`src/rtl/int_seq_pkg.sv`:
```
// Shared types and constants for the interrupt/halt sequencer.
package int_seq_pkg;

  localparam int unsigned DATA_W = 8;

  // Sequencer FSM states
  typedef enum logic [1:0] {
    ST_RUN  = 2'd0,
    ST_SERV = 2'd1,
    ST_WAIT = 2'd2,
    ST_STOP = 2'd3
  } state_e;

  // Source selected at an opcode-fetch take
  typedef enum logic [1:0] {
    SRC_RES = 2'd0,
    SRC_NMI = 2'd1,
    SRC_IRQ = 2'd2,
    SRC_BRK = 2'd3
  } src_e;

  localparam logic [DATA_W-1:0] VEC_NMI_DEF = 8'hFA;
  localparam logic [DATA_W-1:0] VEC_RES_DEF = 8'hFC;
  localparam logic [DATA_W-1:0] VEC_IRQ_DEF = 8'hFE;
  localparam logic [DATA_W-1:0] OP_BRK      = 8'h00;
  localparam logic [DATA_W-1:0] OP_WAI_DEF  = 8'hCB;
  localparam logic [DATA_W-1:0] OP_STP_DEF  = 8'hDB;

  // Fixed priority RESET > NMI > IRQ; BRK when no interrupt is pending
  function automatic src_e pick_src(input logic res, input logic nmi, input logic irq_en);
    if (res)         return SRC_RES;
    else if (nmi)    return SRC_NMI;
    else if (irq_en) return SRC_IRQ;
    else             return SRC_BRK;
  endfunction

endpackage

```
`src/rtl/int_seq_if.sv`:
```
// Core-side bus between the ctl FSM (master) and the interrupt sequencer (slave).
//   I, sync, rdy, DB, vec_done : ctl -> sequencer
//   force_brk, vec, B, no_we, halt : sequencer -> ctl
interface int_seq_if;
  import int_seq_pkg::*;

  logic              I;
  logic              sync;
  logic              rdy;
  logic [DATA_W-1:0] DB;
  logic              vec_done;
  logic              force_brk;
  logic [DATA_W-1:0] vec;
  logic              B;
  logic              no_we;
  logic              halt;

  modport master (
    output I, sync, rdy, DB, vec_done,
    input  force_brk, vec, B, no_we, halt
  );

  modport slave (
    input  I, sync, rdy, DB, vec_done,
    output force_brk, vec, B, no_we, halt
  );

endinterface

```
`src/rtl/int_seq_edge_sync.sv`:
```
// NMI pin synchronizer (STAGES flops, 0 = direct) followed by a rising-edge detector.
//   clk, reset : clock, async active-high reset
//   din        : asynchronous input pin
//   rise_c     : one-cycle pulse on a 0->1 transition of the synchronized input
module int_seq_edge_sync #(
  parameter int unsigned STAGES = 2
) (
  input  logic clk,
  input  logic reset,
  input  logic din,
  output logic rise_c
);

  logic sync_c;
  logic hist;

  generate
    if (STAGES == 0) begin : g_direct
      assign sync_c = din;
    end else begin : g_sync
      logic [STAGES-1:0] sr;

      // Synchronizer shift chain
      always_ff @(posedge clk or posedge reset) begin
        if (reset) begin
          sr <= '0;
        end else begin
          sr[0] <= din;
          for (int i = 1; i < int'(STAGES); i++) sr[i] <= sr[i-1];
        end
      end

      assign sync_c = sr[STAGES-1];
    end
  endgenerate

  // Edge history; cleared by reset so a pin held high through reset gives one edge
  always_ff @(posedge clk or posedge reset) begin
    if (reset) hist <= 1'b0;
    else       hist <= sync_c;
  end

  assign rise_c = sync_c & ~hist;

endmodule

```
`src/rtl/int_seq.sv`:
```
// Interrupt and halt sequencer: arbitrates RESET/NMI/IRQ/BRK at opcode fetch, supplies the
// vector low byte and stacked B flag, blocks writes during reset, and handles WAI/STP.
//   clk, reset : clock, async active-high reset
//   nmi        : NMI pin (rising-edge, asynchronous)
//   irq        : IRQ pin (level, sampled at take)
//   bus        : slave side of int_seq_if (I, sync, rdy, DB, vec_done in;
//                force_brk (comb), vec, B, no_we, halt (registered) out)
module int_seq
  import int_seq_pkg::*;
#(
  parameter int unsigned       NMI_SYNC = 2,
  parameter logic [DATA_W-1:0] VEC_NMI  = VEC_NMI_DEF,
  parameter logic [DATA_W-1:0] VEC_RES  = VEC_RES_DEF,
  parameter logic [DATA_W-1:0] VEC_IRQ  = VEC_IRQ_DEF,
  parameter logic [DATA_W-1:0] OP_WAI   = OP_WAI_DEF,
  parameter logic [DATA_W-1:0] OP_STP   = OP_STP_DEF
) (
  input  logic     clk,
  input  logic     reset,
  input  logic     nmi,
  input  logic     irq,
  int_seq_if.slave bus
);

  state_e            state, state_d;
  logic              res_pend, res_pend_d;
  logic              nmi_pend, nmi_pend_d;
  logic [DATA_W-1:0] vec_q, vec_d;
  logic              b_q, b_d;
  logic              no_we_q, no_we_d;
  logic              halt_q, halt_d;

  logic nmi_rise_c;
  logic take_c;
  logic irq_en_c;
  logic intr_c;
  logic serv_take_c;
  src_e src_c;

  int_seq_edge_sync #(.STAGES(NMI_SYNC)) u_nmi_sync (
    .clk    (clk),
    .reset  (reset),
    .din    (nmi),
    .rise_c (nmi_rise_c)
  );

  // Arbitration at opcode fetch
  assign take_c      = bus.sync & bus.rdy & ~halt_q;
  assign irq_en_c    = irq & ~bus.I;
  assign intr_c      = res_pend | nmi_pend | irq_en_c;
  assign src_c       = pick_src(res_pend, nmi_pend, irq_en_c);
  assign serv_take_c = take_c & (intr_c | (bus.DB == OP_BRK));

  assign bus.force_brk = take_c & intr_c;

  // State and output registers
  always_ff @(posedge clk or posedge reset) begin
    if (reset) begin
      state    <= ST_RUN;
      res_pend <= 1'b1;
      nmi_pend <= 1'b0;
      vec_q    <= VEC_RES;
      b_q      <= 1'b0;
      no_we_q  <= 1'b1;
      halt_q   <= 1'b0;
    end else begin
      state    <= state_d;
      res_pend <= res_pend_d;
      nmi_pend <= nmi_pend_d;
      vec_q    <= vec_d;
      b_q      <= b_d;
      no_we_q  <= no_we_d;
      halt_q   <= halt_d;
    end
  end

  // Next-state logic; rdy=0 freezes every transition
  always_comb begin
    state_d = state;
    case (state)
      ST_RUN: begin
        if (take_c) begin
          if (serv_take_c)            state_d = ST_SERV;
          else if (bus.DB == OP_WAI)  state_d = ST_WAIT;
          else if (bus.DB == OP_STP)  state_d = ST_STOP;
        end
      end
      ST_SERV: if (bus.rdy && bus.vec_done)        state_d = ST_RUN;
      // Wake ignores I; a masked irq just resumes at the next opcode
      ST_WAIT: if (bus.rdy && (nmi_pend || irq))   state_d = ST_RUN;
      ST_STOP: state_d = ST_STOP;
    endcase
  end

  // Output / pending-bit next values
  always_comb begin
    res_pend_d = res_pend;
    nmi_pend_d = nmi_pend | nmi_rise_c;
    vec_d      = vec_q;
    b_d        = b_q;
    no_we_d    = no_we_q;

    if (state == ST_RUN && serv_take_c) begin
      case (src_c)
        SRC_RES: begin
          vec_d      = VEC_RES;
          b_d        = 1'b0;
          no_we_d    = 1'b1;
          res_pend_d = 1'b0;
        end
        SRC_NMI: begin
          vec_d      = VEC_NMI;
          b_d        = 1'b0;
          no_we_d    = 1'b0;
          // A fresh edge in the same cycle keeps NMI pending
          nmi_pend_d = nmi_rise_c;
        end
        SRC_IRQ: begin
          vec_d   = VEC_IRQ;
          b_d     = 1'b0;
          no_we_d = 1'b0;
        end
        SRC_BRK: begin
          vec_d   = VEC_IRQ;
          b_d     = 1'b1;
          no_we_d = 1'b0;
        end
      endcase
    end

    if (state == ST_SERV && bus.rdy && bus.vec_done) no_we_d = 1'b0;

    halt_d = (state_d == ST_WAIT) || (state_d == ST_STOP);
  end

  assign bus.vec   = vec_q;
  assign bus.B     = b_q;
  assign bus.no_we = no_we_q;
  assign bus.halt  = halt_q;

endmodule

```
`src/flat_wrapper.sv`:
```
// flat-port wrapper written by rule: the top's interface ports become plain ports
module int_seq_flat import int_seq_pkg::*;
#(
  parameter int unsigned       NMI_SYNC = 2,
  parameter logic [DATA_W-1:0] VEC_NMI  = VEC_NMI_DEF,
  parameter logic [DATA_W-1:0] VEC_RES  = VEC_RES_DEF,
  parameter logic [DATA_W-1:0] VEC_IRQ  = VEC_IRQ_DEF,
  parameter logic [DATA_W-1:0] OP_WAI   = OP_WAI_DEF,
  parameter logic [DATA_W-1:0] OP_STP   = OP_STP_DEF
)
  (clk, reset, nmi, irq, bus_I, bus_sync, bus_rdy, bus_DB, bus_vec_done, bus_force_brk, bus_vec, bus_B, bus_no_we, bus_halt);
  int_seq_if bus_i ();
  input  logic clk;
  input  logic reset;
  input  logic nmi;
  input  logic irq;
  input wire logic [$bits(bus_i.I)-1:0] bus_I;
  input wire logic [$bits(bus_i.sync)-1:0] bus_sync;
  input wire logic [$bits(bus_i.rdy)-1:0] bus_rdy;
  input wire logic [$bits(bus_i.DB)-1:0] bus_DB;
  input wire logic [$bits(bus_i.vec_done)-1:0] bus_vec_done;
  output wire logic [$bits(bus_i.force_brk)-1:0] bus_force_brk;
  output wire logic [$bits(bus_i.vec)-1:0] bus_vec;
  output wire logic [$bits(bus_i.B)-1:0] bus_B;
  output wire logic [$bits(bus_i.no_we)-1:0] bus_no_we;
  output wire logic [$bits(bus_i.halt)-1:0] bus_halt;
  assign bus_i.I = bus_I;
  assign bus_i.sync = bus_sync;
  assign bus_i.rdy = bus_rdy;
  assign bus_i.DB = bus_DB;
  assign bus_i.vec_done = bus_vec_done;
  assign bus_force_brk = bus_i.force_brk;
  assign bus_vec = bus_i.vec;
  assign bus_B = bus_i.B;
  assign bus_no_we = bus_i.no_we;
  assign bus_halt = bus_i.halt;
  int_seq #(.NMI_SYNC(NMI_SYNC), .VEC_NMI(VEC_NMI), .VEC_RES(VEC_RES), .VEC_IRQ(VEC_IRQ), .OP_WAI(OP_WAI), .OP_STP(OP_STP)) u_core (.clk(clk), .reset(reset), .nmi(nmi), .irq(irq), .bus(bus_i));
endmodule
```
`config.mk`:
```
export PLATFORM = asap7
export DESIGN_NAME = int_seq_flat
export DESIGN_NICKNAME = d
export VERILOG_FILES = /design/src/rtl/int_seq_pkg.sv /design/src/rtl/int_seq_if.sv /design/src/rtl/int_seq_edge_sync.sv /design/src/rtl/int_seq.sv /design/src/flat_wrapper.sv
export SDC_FILE = /design/constraint.sdc
export NUM_CORES = 1
export LEC_CHECK = 0
export BUFFER_PORTS_ARGS = -buffer_cell BUFx2_ASAP7_75t_R
export CAP_MARGIN = 10
export CORE_UTILIZATION = 47
export CORNER = TC
export CTS_BUF_LIST = BUFx16f_ASAP7_75t_R
export DETAILED_ROUTE_END_ITERATION = 10
export PLACE_DENSITY_LB_ADDON = 0.08
export SYNTH_ARGS = -nofsm -noshare
export SYNTH_HDL_FRONTEND = slang
export SYNTH_SLANG_ARGS = --single-unit
```
`constraint.sdc`:
```
# times in ps, capacitances in fF
create_clock -name clk -period 280 [get_ports clk]
set_input_delay 84 -clock clk [delete_from_list [all_inputs] [get_ports clk]]
set_output_delay 84 -clock clk [all_outputs]
set_load 5 [all_outputs]
```
# Yosys cells after proc, flatten, opt, wreduce, memory -nomap -nowiden
# Index checks and enable logic that the tools add are counted.
op_classes:
  n_eq_ne: 10
  mux: 17
  bitwise_logic: 13
  reduce_logical: 15
op_table:
  columns: ["op", "n"]
  rows:
  - ["$pmux 8 s3", 1]
  - ["$eq 8x8->1 const B", 2]
  - ["$mux 2", 8]
  - ["$eq 2x2->1 const B", 6]
  - ["$logic_not 8->1", 1]
  - ["$pmux 2 s4", 1]
  - ["$and 1x1->1", 6]
  - ["$reduce_or 3->1", 2]
  - ["$logic_and 1x1->1", 5]
  - ["$mux 1", 5]
  - ["$eq 2x1->1 const B", 2]
  - ["$logic_not 2->1", 2]
  - ["$or 1x1->1", 4]
  - ["$pmux 1 s2", 2]
  - ["$not 1->1", 3]
  - ["$logic_or 1x1->1", 2]
  - ["$reduce_and 2->1", 1]
  - ["$reduce_bool 2->1", 1]
  - ["$reduce_or 2->1", 1]
totals:
  reg_bits: 18
  inputBits: 16
  output_inout_bits: 12

# Logic depth before layout (Yosys ltp)
# Gate-level depths: netlist of run 1.
logic_depth:
  word_depth: 10
  ltp_mapped: 4
  ltp_nobuf: 4

# By module
# Synthesis of run 1 repeated with hierarchy kept, for this count alone.
unflattened:
  cells_unflattened: 71
  area_unflattened_um2: 9.040
modules_own_cells:
  columns: ["mod", "instances", "cells_each", "area_each_um2", "seq_area_each_um2"]
  rows:
  - ["int_seq", 1, 63, 7.538, 3.033]
  - ["int_seq_edge_sync", 1, 8, 1.502, 1.137]

# Worst setup path after synthesis of run 1
# OpenSTA, ideal clock, no wires.
synth_path:
  path_type: "input-to-output"
  from: "in bus_sync"
  to: "out bus_force_brk"
  t_arrival_ps: 158.0
  required_time_ps: 196.0
  path_slack_ps: 38.0
  path_stages: 3
  path_buffers: 0
  path_cell_list: "AND3x1 -> INVx1 -> NOR2x1"
synth_via:
  elab_chain_cells: 3
synth_lines:
  columns: ["item", "line_no", "text"]
  rows:
  - ["start, declared", "flat_wrapper.sv:18", "input wire logic [$bits(bus_i.sync)-1:0] bus_sync;"]
  - ["$and 1x1->1 (2 in a row)", "int_seq.sv:48", "assign take_c = bus.sync & bus.rdy & ~halt_q;"]
  - ["$and 1x1->1", "int_seq.sv:54", "assign bus.force_brk = take_c & intr_c;"]
  - ["end, declared", "flat_wrapper.sv:22", "output wire logic [$bits(bus_i.force_brk)-1:0] bus_force_brk;"]
# No other way between the ends.

==> results of run 1 <==
## worst paths after layout
kind                                                 from                              to  slack [ps]  depth (start not counted)
min reg2reg                u_core.u_nmi_sync.g_sync.sr[0]  u_core.u_nmi_sync.g_sync.sr[1]          48                          1
min                        u_core.u_nmi_sync.g_sync.sr[0]  u_core.u_nmi_sync.g_sync.sr[1]          48                          1
min in group asynchronous                           reset               u_core.bus.vec[1]          71                          2
max reg2reg                               u_core.state[1]                    u_core.bus.B          65                          5
max in group asynchronous                           reset               u_core.bus.vec[2]         160                          2
max                                       u_core.state[1]                   bus_force_brk           7                          4
## layer usage
layer	part of all wire, %	track usage, %	vias to the layer above	wire (um)
M1	-	-	269	-
M6	0	0	0	0
M3	43	9.70	44	73
M2	36	10.7	334	60
M5	8.9	3.37	0	15
M4	11	3.30	16	19
M7	0	0	-	0
## power groups by stage
stage               logic, mW  registers (mW)  clock network [mW]
finish                 0.0112          0.0347              0.0973
global route           0.0118          0.0347              0.0997
CTS                    0.0111          0.0347              0.0979
detailed placement     0.0111          0.0351                   0
global placement       0.0109          0.0351                   0
floorplan             0.00754          0.0351                   0
## flip-flops by register name, summed over array words and instances (netlist names)
register and cells:
u_core.bus.no_we 1, u_core.bus.B 1, u_core.state 2, u_core.u_nmi_sync.hist 1
u_core.res_pend 1, u_core.u_nmi_sync.g_sync.sr 2, u_core.bus.vec 2, u_core.nmi_pend 1
## final cells by class
cell class	count	area [sq um]	area share (%)
multi-input cells	33	3.41	26.7
well taps	30	0.875	6.86
inverters	15	0.656	5.14
clock buffers	3	0.962	7.54
clock inverters	1	0.0583	0.457
repair buffers	25	1.88	14.7
tie cells	17	0.744	5.83
flip-flops and latches	11	4.17	32.7
## what timing repair did
action	in CTS	in global routing
endpoints found under the setup margin	0	1
setup buffers	0	3
endpoints found under the hold margin	0	0
## worst max-delay path: cells and delay by family (launching register included)
family,cells,cell delay [ps]
buf+inv,2,41
flops,1,65
simple gates,2,47
## kinds of logic after synthesis
kind of cell	synth area share [%]
flip-flops	47.6
other	0.998
AO/OA/AOI/OAI	17.8
AND/OR/NAND/NOR	21.1
buffers and inverters	12.5
## through the flow
step | setup slack [ps] | utilization (%)
3_5_place_dp | 12.9 | 66.4
5_1_grt | 0.282 | 73.8
2_1_floorplan | 38.0 | -
6_report | 7.02 | 73.8
4_1_cts | 1.51 | 72.3
3_3_place_gp | 14.3 | 66.4
## cells in the final DEF (no fill, tap or decap), types with 2 or more instances in the layout
cell,instances
OA21x2_ASAP7_75t_R,5
NOR2x1_ASAP7_75t_R,5
NAND2x1_ASAP7_75t_R,3
TIEHIx1_ASAP7_75t_R,16
AND4x1_ASAP7_75t_R,2
AO21x1_ASAP7_75t_R,3
BUFx2_ASAP7_75t_R,21
BUFx3_ASAP7_75t_R,4
AND2x2_ASAP7_75t_R,3
DFFASRHQNx1_ASAP7_75t_R,11
BUFx16f_ASAP7_75t_R,3
OR4x1_ASAP7_75t_R,3
INVx1_ASAP7_75t_R,15
==> metrics list, run 1 <==
- Type of element launching the critical path: register
- The first global-routing pass estimated 276 um of wire.
* Clock buffer count from CTS: 3
* Syn avg cell area: 0.131 sq um
- In this run the horizontal extent of the chip is 6.32 um.
- In this run the cell area measured after placement is 11.5 sq um.
- Count of standard-cell rows: 15
- Total gr overflow: 0
- Number of setup violations in the final report: 0
- Number of hold-repair buffers added at the cts stage: 0
- Subtracting the final worst setup slack from the clock period gives 273 ps.
* Sequential Power Share: 24.2%
- Data arrives at the worst endpoint at 189 ps.
- Cell area after layout: 12.8 sq um
- Fraction of final layout cells with drive strength greater than 1: 39.0%
- Total clock sinks: 11
* Number of vias after detailed routing: 663
- Flip-flop and latch count after synthesis: 11
- Final Max Slew Viols: 0
- Based on the critical path, the design can be clocked at up to 3660 MHz.
- The initial utilization of the core area, before any placement, comes to 50.7%.
* Count of routing violations after the opening detailed-route iteration: 7
- Routability-driven placement finished with a final weighted congestion of 0.471.
- RSZ-0062 raised after global routing: no
- The internal portion of the total power is 0.113 mW.
- Switching Power: 0.0303 mW
- Once detail routing completed, the nets flagged for antenna violations numbered 0.
- Number of ports placed on the die boundary: 28
* Power per cell area: 11200 nW/um^2
* Worst hold slack across all endpoints: 48.5 ps
* Total of warnings raised by yosys: 1
- In the routed design, unresolved DRC markers number 0.
- Kind of end point of the critical path: primary output
* Data required time at the worst endpoint: 196 ps
- From synthesis to final layout, the design area changed by 45.6%.
- Class of the tightest hold or removal check: register to register
- On the worst path, the slowest cell contributes a delay of 65 ps.
- Router iterations before antenna repair: 3
- The share of synthesized area in the top cell type comes to 47.6%.
* TritonCTS clock tree: built
- Portion of the post-synthesis area used by sequential elements: 47.6%
- Final Net Count: 122
- Total Power: 0.143 mW
* Total track usage: 5.44%
* Critical-path cell with the highest stage delay: DFFASRHQNx1_ASAP7_75t_R
* Critical Path Fanout Max: 4
- Overall routed net length: 168 um
- From bottom edge to top edge, the die measures 6.32 um.
- Commonest cells in the netlist: 15 x INVx1_ASAP7_75t_R, 11 x DFFASRHQNx1_ASAP7_75t_R, 6 x BUFx2_ASAP7_75t_R
* Rel. slew slack: 69.1%
- Routed length per instance: 1.24 um
* Post-placement cell count: 128
* CTS HTree Levels: 1
- Total negative setup slack: 0 ps
- N_diodes: 0
* Crit path kind: register to primary output
* Hold violation total from the final report: 0
* Worst-case clock buffer depth: 2
- Fill cells in the final layout number 103.
- In this run, the clock network consumes 68.0% of the power.
- At the pin with the least slew margin, the transition time is 99.0 ps.
- Cell area after technology mapping: 8.76 sq um
- The analysis attributes to cell leakage a power of 10.6 nW.
* Proportion of register bits with asynchronous set or reset after synthesis: 100%
- Result of the run: complete, no violations
- For this run, the number of standard cells in the final layout without fillers is 135.
- Entering global routing, the biggest net connects 12 pins.
- VDD sags by at most 4.58 mV.
- Distinct cell type count of the synthesized netlist: 21
* Total Die Area: 39.9 sq um
- Port buffering added 21 buffers.
- Period utilization: 97.5%
* Clock-pin slew on the worst setup and hold paths: 8 ps
* Root buffer cell: BUFx16f_ASAP7_75t_R
* Maximum capacitance violations: 0
- Walking the worst path, the cells encountered are AND3x1 > INVx1 > NOR2x1 > BUFx2.
- Logic gate share of total power: 7.8%
- Vias in the first global route: 704
* HPWL reported at the end of detailed placement: 143 um
- Switching part of the total power: 21.2%
- Post-CTS sizing: 0
- Top area cells in the synthesized netlist: DFFASRHQNx1_ASAP7_75t_R 48%, INVx1_ASAP7_75t_R 7.5%, OA21x2_ASAP7_75t_R 5.8%
* Cell taking the most area after synthesis: DFFASRHQNx1_ASAP7_75t_R
* Top flip-flop cell by instance count after synthesis: DFFASRHQNx1_ASAP7_75t_R
- By instance count, the leading cell after synthesis is INVx1_ASAP7_75t_R.
* Synthesized netlist cell count: 67
* Floorplan Core Area: 17.3 sq um
* Worst-Skew Late Latency: 35 ps
* Ratio of routed vias to standard cells: 4.91
- On the final layout, the worst clock skew is 1.10 ps.
Power figures use the tool's default switching activity.
==> inputs of run 2 (changes only) <==
--- a/config.mk
+++ b/config.mk
@@ -12,6 +12,7 @@
 export CTS_BUF_LIST = BUFx16f_ASAP7_75t_R
 export DETAILED_ROUTE_END_ITERATION = 10
 export PLACE_DENSITY_LB_ADDON = 0.08
+export RECOVER_POWER = 100
 export SYNTH_ARGS = -nofsm -noshare
 export SYNTH_HDL_FRONTEND = slang
 export SYNTH_SLANG_ARGS = --single-unit
==> constraint.sdc (replaced) <==
# times in ps, capacitances in fF
create_clock -name clk -period 310 [get_ports clk]
set_input_delay 93 -clock clk [delete_from_list [all_inputs] [get_ports clk]]
set_output_delay 93 -clock clk [all_outputs]
set_load 5 [all_outputs]
==> run 2 against run 1 <==
- power decreased by 9.8%
- sequential share of layout area up 0.92 points
- non-clock buffer count shrank 4
- cell count is 3.0% lower
- largest power group unchanged
- largest cell class unchanged
- critical endpoint unchanged
==> metrics list, run 2 (same netlist as run 1, synthesis figures left out) <==
- Worst Max-Slew Pin Slew: 101 ps (was 99.0 ps)
* DIE WIDTH: 6.32 um (unchanged)
* Worst hold path stage count: 1 (unchanged)
* Class of the tightest hold or removal check: register to register (unchanged)
* Most used cell, CP: BUFx2_ASAP7_75t_R
- The number of max-slew violations in the final report came to 0 (unchanged).
* Count of routing violations after the opening detailed-route iteration: 15 (was 7)
* CTS HTree Levels: 1 (unchanged)
- The remaining antenna violation count was 0 (unchanged).
- The largest net degree at the start of global routing came to 12 (unchanged).
- The starting density of the core was 50.7% (unchanged).
- The share of total power in the clock network came to 68.0% (about the same).
* Setup clock skew after layout: 1.02 ps (was 1.10 ps)
- The kind of start point of the critical path is an input pin (was register).
* Total Die Area: 39.9 sq um (unchanged)
* Sequential Power Share: 24.2% (about the same)
- The data arrival time of the critical path was 199 ps (was 189 ps).
- Router iterations before antenna repair: 2 (was 3)
- Total Power: 0.129 mW (was 0.143 mW)
- Data required time at the worst endpoint: 217 ps (was 196 ps)
- Switching part of the total power: 21.1% (was 21.2%)
* TritonCTS clock tree: built (unchanged)
* Most frequent cells in the layout: 21 x BUFx2_ASAP7_75t_R, 16 x TIEHIx1_ASAP7_75t_R, 15 x INVx1_ASAP7_75t_R (unchanged)
- DRC violation count after routing: 0 (unchanged)
- The power share of the combinational group was 7.8% (about the same).
* Setup Buffers After CTS: 0 (unchanged)
- Chip height: 6.32 um (unchanged)
* Final Net Count: 118 (was 122)
- Based on the critical path, the design can be clocked at up to 3420 MHz.
* Number of ports placed on the die boundary: 28 (unchanged)
* Root buffer cell: BUFx16f_ASAP7_75t_R (unchanged)
- The number of maximum-capacitance violations was 0 (unchanged).
- The stage delay of the slowest cell on the critical path came to 33 ps (was 65 ps).
* Cell count of the worst reg-to-reg path: 4 (was 5)
* Clock buffer count from CTS: 3 (unchanged)
* Vias in the first global route: 678 (was 704)
- RSZ-0062 raised after global routing: no (unchanged)
- Share of the core filled with cells in the final layout: 71.8% (was 73.8%)
- Cell breakdown of the critical path: BUFx2 > AND3x1 > INVx1 > NOR2x1 > BUFx2 (was AND3x1 > INVx1 > NOR2x1 > BUFx2)
- Total track usage: 4.92% (was 5.44%)
- The final critical path takes up 94.3% of the cycle.
- The clock tree buffer depth came to 2 (unchanged).
- Clock-pin slew on the worst setup and hold paths: 8 ps (about the same)
- The critical-path maximum fanout is 3 (was 4).
- The first-pass GRT wire length was 254 um (was 276 um).
- Total negative setup slack: 0 ps (unchanged)
- Leakage Power: 9.83 nW (was 10.6 nW)
- Critical-path cell with the highest stage delay: AND3x1_ASAP7_75t_R (was DFFASRHQNx1_ASAP7_75t_R)
- Counting I/O delays and the setup requirement, the final critical path takes 292 ps.
* Crit path kind: input pin to primary output (was register to primary output)
- Floorplan Core Area: 17.3 sq um (unchanged)
- The peak supply drop is 6.13 mV (was 4.58 mV).
* Internal portion of total power: 0.102 mW (was 0.113 mW)
- The count of final setup violators is 0 (unchanged).
* Total clock sinks: 11 (unchanged)
- Final weighted congestion of routability-driven global placement: 0.472 (was 0.471)
- Switching Power: 0.0273 mW (was 0.0303 mW)
* Fraction of final layout cells with drive strength greater than 1: 36.6% (was 39.0%)
* Overall routed net length: 156 um (was 168 um)
- Result of the run: complete, no violations (unchanged)
- I/O Buffers: 21 (unchanged)
- The final hold violation count came to 0 (unchanged).
- Ratio of routed vias to standard cells: 4.97 (was 4.91)
- Total gr overflow: 0 (unchanged)
- The mean routed wirelength per cell is 1.19 um (was 1.24 um).
* Relative area change from synthesis to final layout: 41.6% (was 45.6%)
- Number of vias after detailed routing: 651 (was 663)
* Number of hold-repair buffers added at the cts stage: 0 (unchanged)
- HPWL reported at the end of detailed placement: 131 um (was 143 um)
- The floorplan row count came to 15 (unchanged).
- The worst-skew pair later-pin latency was 35 ps (about the same).
- The post-cts repair resize count is 0 (unchanged).
- The type of element capturing the critical path is a primary output (unchanged).
- The most common cell after layout, fill and taps aside is BUFx2_ASAP7_75t_R (unchanged).
- Power per cell area: 10400 nW/um^2 (was 11200 nW/um^2)
* Rel. slew slack: 68.4% (was 69.1%)
- The number of diodes added for antenna fixing came to 0 (unchanged).
==> run 2: cell types whose count changed in the layout (fill, tap and decap cells not counted) <==
cell	change
BUFx3_ASAP7_75t_R	-4
==> run 2: cell type report <==
type                            instances  area (sq um)
Fill cell                             104          4.87
Sequential cell                        11          4.17
Multi-Input combinational cell         33          3.41
Timing Repair Buffer                   21          1.53
Clock buffer                            3         0.962
Tap cell                               30         0.875
Tie cell                               17         0.744
Inverter                               15         0.656
Clock inverter                          1        0.0583
==> run 2: power by group through the flow <==
stage / clock [mW] / sequential, mW / combinational [mW]
CTS: 0.0884 / 0.0313 / 0.00996
finish: 0.0879 / 0.0313 / 0.0101
global route: 0.0900 / 0.0313 / 0.0106
floorplan: 0 / 0.0317 / 0.00681
detailed placement: 0 / 0.0317 / 0.00994
global placement: 0 / 0.0317 / 0.00986
==> run 2: worst paths after layout <==
path,start,end,slack [ps]
setup / recovery,bus_rdy,bus_force_brk,18
hold / removal,u_core.u_nmi_sync.g_sync.sr[0],u_core.u_nmi_sync.g_sync.sr[1],49
setup reg to reg,u_core.state[1],u_core.bus.vec[2],103
hold reg to reg,u_core.u_nmi_sync.g_sync.sr[0],u_core.u_nmi_sync.g_sync.sr[1],49
max in group asynchronous,reset,u_core.bus.vec[2],180
min in group asynchronous,reset,u_core.bus.vec[1],80
==> run 2: metal layers <==
metal / vias up / GRT usage (%) / wire length [um]
M5: 0 / 3.27 / 13
M6: 0 / 0 / 0
M7: - / 0 / 0
M3: 49 / 8.13 / 66
M2: 327 / 9.71 / 54
M4: 14 / 3.61 / 22
M1: 261 / - / -
==> run 2: worst max-delay path: cells and delay by family <==
kind / cells / cell delay [ps]
buffers and inverters: 3 / 60
AND/OR/NAND/NOR: 2 / 46
==> run 2: through the flow <==
stage | setup WS [ps] | hold slack (ps) | cell area, sq um | instances
floorplan | 50.0 | 46.6 | 9.42 | 82
global placement | 19.4 | 47.7 | 11.4 | 127
detailed placement | 18.6 | 48.4 | 11.4 | 127
CTS | 17.6 | 48.5 | 12.4 | 131
global route | 11.3 | 50.4 | 12.4 | 131
finish | 17.7 | 48.8 | 12.4 | 131
==> inputs of run 3 (changes only) <==
--- a/config.mk
+++ b/config.mk
@@ -7,6 +7,7 @@
 export LEC_CHECK = 0
 export BUFFER_PORTS_ARGS = -buffer_cell BUFx2_ASAP7_75t_R
 export CAP_MARGIN = 10
+export CORE_MARGIN = 0.5
 export CORE_UTILIZATION = 47
 export CORNER = TC
 export CTS_BUF_LIST = BUFx16f_ASAP7_75t_R
==> run 3 against run 2 <==
- first-iteration DRC count down 100%
- fmax down 0.17%
- hold slack worse by 0.26 ps
- power down 0.59%
- count of clock-buffer cells in the layout unchanged
- clock skew up 0.12 ps
- highest routed layer unchanged
- critical path depth unchanged
- final area unchanged
- die area down 29%
- largest power group unchanged
- combinational power about the same
==> metrics list, run 3 (same netlist as run 1, synthesis figures left out) <==
- Setup ws final: 17.2 ps (was 17.7 ps)
- Hold violation total from the final report: 0 (unchanged)
- The cell type with the highest occurrence count on the critical path was BUFx2_ASAP7_75t_R (unchanged).
* Largest incremental delay on the critical path: 32 ps (was 33 ps)
- Critical Path Fanout Max: 3 (unchanged)
- The net switching power figure was 0.0265 mW (was 0.0273 mW).
- The power share of the combinational group was 7.8% (about the same).
* Total gr overflow: 0 (unchanged)
- The first-pass GRT wire length is 239 um (was 254 um).
- The global-route M3 utilization came to 12.8% (was 8.13%).
* CTS HTree Levels: 1 (unchanged)
* Final Net Count: 118 (unchanged)
- The number of buffers created by CTS was 3 (unchanged).
- Vias in the first global route: 638 (was 678)
* Final Max Slew Viols: 0 (unchanged)
* Relative area change from synthesis to final layout: 41.6% (unchanged)
- Router iterations before antenna repair: 1 (was 2)
- ANT nets after route: 0 (unchanged)
- The quantity of hold-fixing buffers added after cts was 0 (unchanged).
* Sequential Power Share: 24.4% (was 24.2%)
- Final weighted congestion of routability-driven global placement: 0.478 (was 0.472)
- The peak supply drop was 7.11 mV (was 6.13 mV).
* Total negative setup slack: 0 ps (unchanged)
* M4 global-route usage: 3.21% (was 3.61%)
- The post-cts repair resize count came to 0 (unchanged).
* HPWL reported at the end of detailed placement: 118 um (was 131 um)
* Maximum capacitance violations: 0 (unchanged)
- The number of vias per cell came to 4.93 (was 4.97).
- Switching part of the total power: 20.6% (was 21.1%)
* Worst Max-Slew Pin Slew: 97.7 ps (was 101 ps)
- The starting density of the core came to 50.7% (unchanged).
- Root buffer cell: BUFx16f_ASAP7_75t_R (unchanged)
- The number of non-filler instances in the completed layout is 131 (unchanged).
* Period utilization: 94.5% (was 94.3%)
* Class of the tightest hold or removal check: register to register (unchanged)
- The most congested layer reported by global routing is M2 (unchanged).
* TritonCTS clock tree: built (unchanged)
* Clk pwr share: 67.8% (was 68.0%)
* Worst hold slack across all endpoints: 48.6 ps (was 48.8 ps)
* Number of vias after detailed routing: 646 (was 651)
* Most frequent cells in the layout: 21 x BUFx2_ASAP7_75t_R, 16 x TIEHIx1_ASAP7_75t_R, 15 x INVx1_ASAP7_75t_R (unchanged)
- Fraction of final layout cells with drive strength greater than 1: 36.6% (unchanged)
- The CTS sink count is 11 (unchanged).
- The required time at the endpoint of the critical path was 217 ps (about the same).
* Startpoint of the lowest-slack hold path: u_core.u_nmi_sync.g_sync.sr[0] (unchanged)
* Count of routing violations after the opening detailed-route iteration: 0 (was 15)
- The type of element capturing the critical path was a primary output (unchanged).
* Critical-path cell with the highest stage delay: AND3x1_ASAP7_75t_R (unchanged)
- Setup clock skew after layout: 1.14 ps (was 1.02 ps)
- The largest net degree at the start of global routing was 12 (unchanged).
- The worst slack at placement is 19.1 ps (was 18.6 ps).
- Min Clock Period, post-route: 293 ps (was 292 ps)
- DIE WIDTH: 5.32 um (was 6.32 um)
- The max-slew headroom at the worst pin is 69.5% (was 68.4%).
- The number of diodes added for antenna fixing is 0 (unchanged).
- Number of setup violations in the final report: 0 (unchanged)
- The total of buffers placed on input and output ports came to 21 (unchanged).
- The reported leakage power is 9.83 nW (unchanged).
* Crit path kind: input pin to primary output (unchanged)
* Source of the worst register-to-register timing path: u_core.state[1] (unchanged)
* Power per cell area: 10400 nW/um^2 (about the same)
- The clock tree buffer depth was 2 (unchanged).
* Result of the run: complete, no violations (unchanged)
* Total track usage: 6.90% (was 4.92%)
- The mean routed wirelength per cell was 1.09 um (was 1.19 um).
- The data arrival time of the critical path was 200 ps (was 199 ps).
- The overall die height is 5.32 um (was 6.32 um).
* Total Die Area: 28.3 sq um (was 39.9 sq um)
- Post-placement cell count: 127 (unchanged)
- The worst-skew pair later-pin latency is 34 ps (was 35 ps).
- Overall routed net length: 143 um (was 156 um)
* Internal portion of total power: 0.102 mW (about the same)
- Cell breakdown of the critical path: BUFx2 > AND3x1 > INVx1 > NOR2x1 > BUFx2 (unchanged)
- Achievable Freq: 3420 MHz (about the same)
- The most common cell after layout, fill and taps aside is BUFx2_ASAP7_75t_R (unchanged).
* Clock-pin slew on the worst setup and hold paths: 8 ps (about the same)
* DRC violation count after routing: 0 (unchanged)
* Count of standard-cell rows: 15 (unchanged)
* Number of ports placed on the die boundary: 28 (unchanged)
- The M2 track demand over resource was 15.6% (was 9.71%).
- Beginning of the critical path: bus_rdy (unchanged)
* Setup Buffers After CTS: 0 (unchanged)
- RSZ-0062 raised after global routing: no (unchanged)
* Floorplan Core Area: 17.3 sq um (unchanged)
- The kind of start point of the critical path is an input pin (unchanged).
## run 3: cell counts in the layout (fill, tap and decap cells not counted)
No cell type changed its count.
## run 3: routing by layer
layer / wire length (um) / vias to the layer above
M1: - / 261
M2: 52 / 327
M3: 68 / 44
M4: 16 / 14
M5: 6 / 0
M6: 0 / 0
M7: 0 / -
## run 3: final cells by class
type,instances,area [sq um]
Clock buffer,3,0.962
Clock inverter,1,0.0583
Fill cell,100,4.87
Inverter,15,0.656
Multi-Input combinational cell,33,3.41
Sequential cell,11,4.17
Tap cell,30,0.875
Tie cell,17,0.744
Timing Repair Buffer,21,1.53
## run 3: critical path, delay by kind of cell
kind                   cells  cell delay, ps
buffers and inverters      3              60
AND/OR/NAND/NOR            2              45
## run 3: power groups by stage
stage	registers [mW]	clock network, mW	logic (mW)
floorplan	0.0317	0	0.00681
CTS	0.0313	0.0878	0.00998
finish	0.0313	0.0871	0.0101
global placement	0.0317	0	0.00987
global route	0.0313	0.0895	0.0106
detailed placement	0.0317	0	0.00997
## run 3: worst paths after layout
| kind | end | slack (ps) | cells past startpoint |
|---|---|---|---|
| max in group asynchronous | u_core.bus.no_we | 181 | 2 |
| setup reg to reg | u_core.bus.B | 103 | 4 |
| hold / removal | u_core.u_nmi_sync.g_sync.sr[1] | 49 | 1 |
| hold reg to reg | u_core.u_nmi_sync.g_sync.sr[1] | 49 | 1 |
| setup / recovery | bus_force_brk | 17 | 5 |
| min in group asynchronous | u_core.u_nmi_sync.g_sync.sr[1] | 80 | 2 |
## run 3: stage by stage
step | power [mW] | instance area, sq um | util (%)
floorplan | 0.0385 | 9.42 | -
global placement | 0.0416 | 11.4 | 65.9
detailed placement | 0.0417 | 11.4 | 65.9
CTS | 0.129 | 12.4 | 71.8
global route | 0.131 | 12.4 | 71.8
finish | 0.129 | 12.4 | 71.8
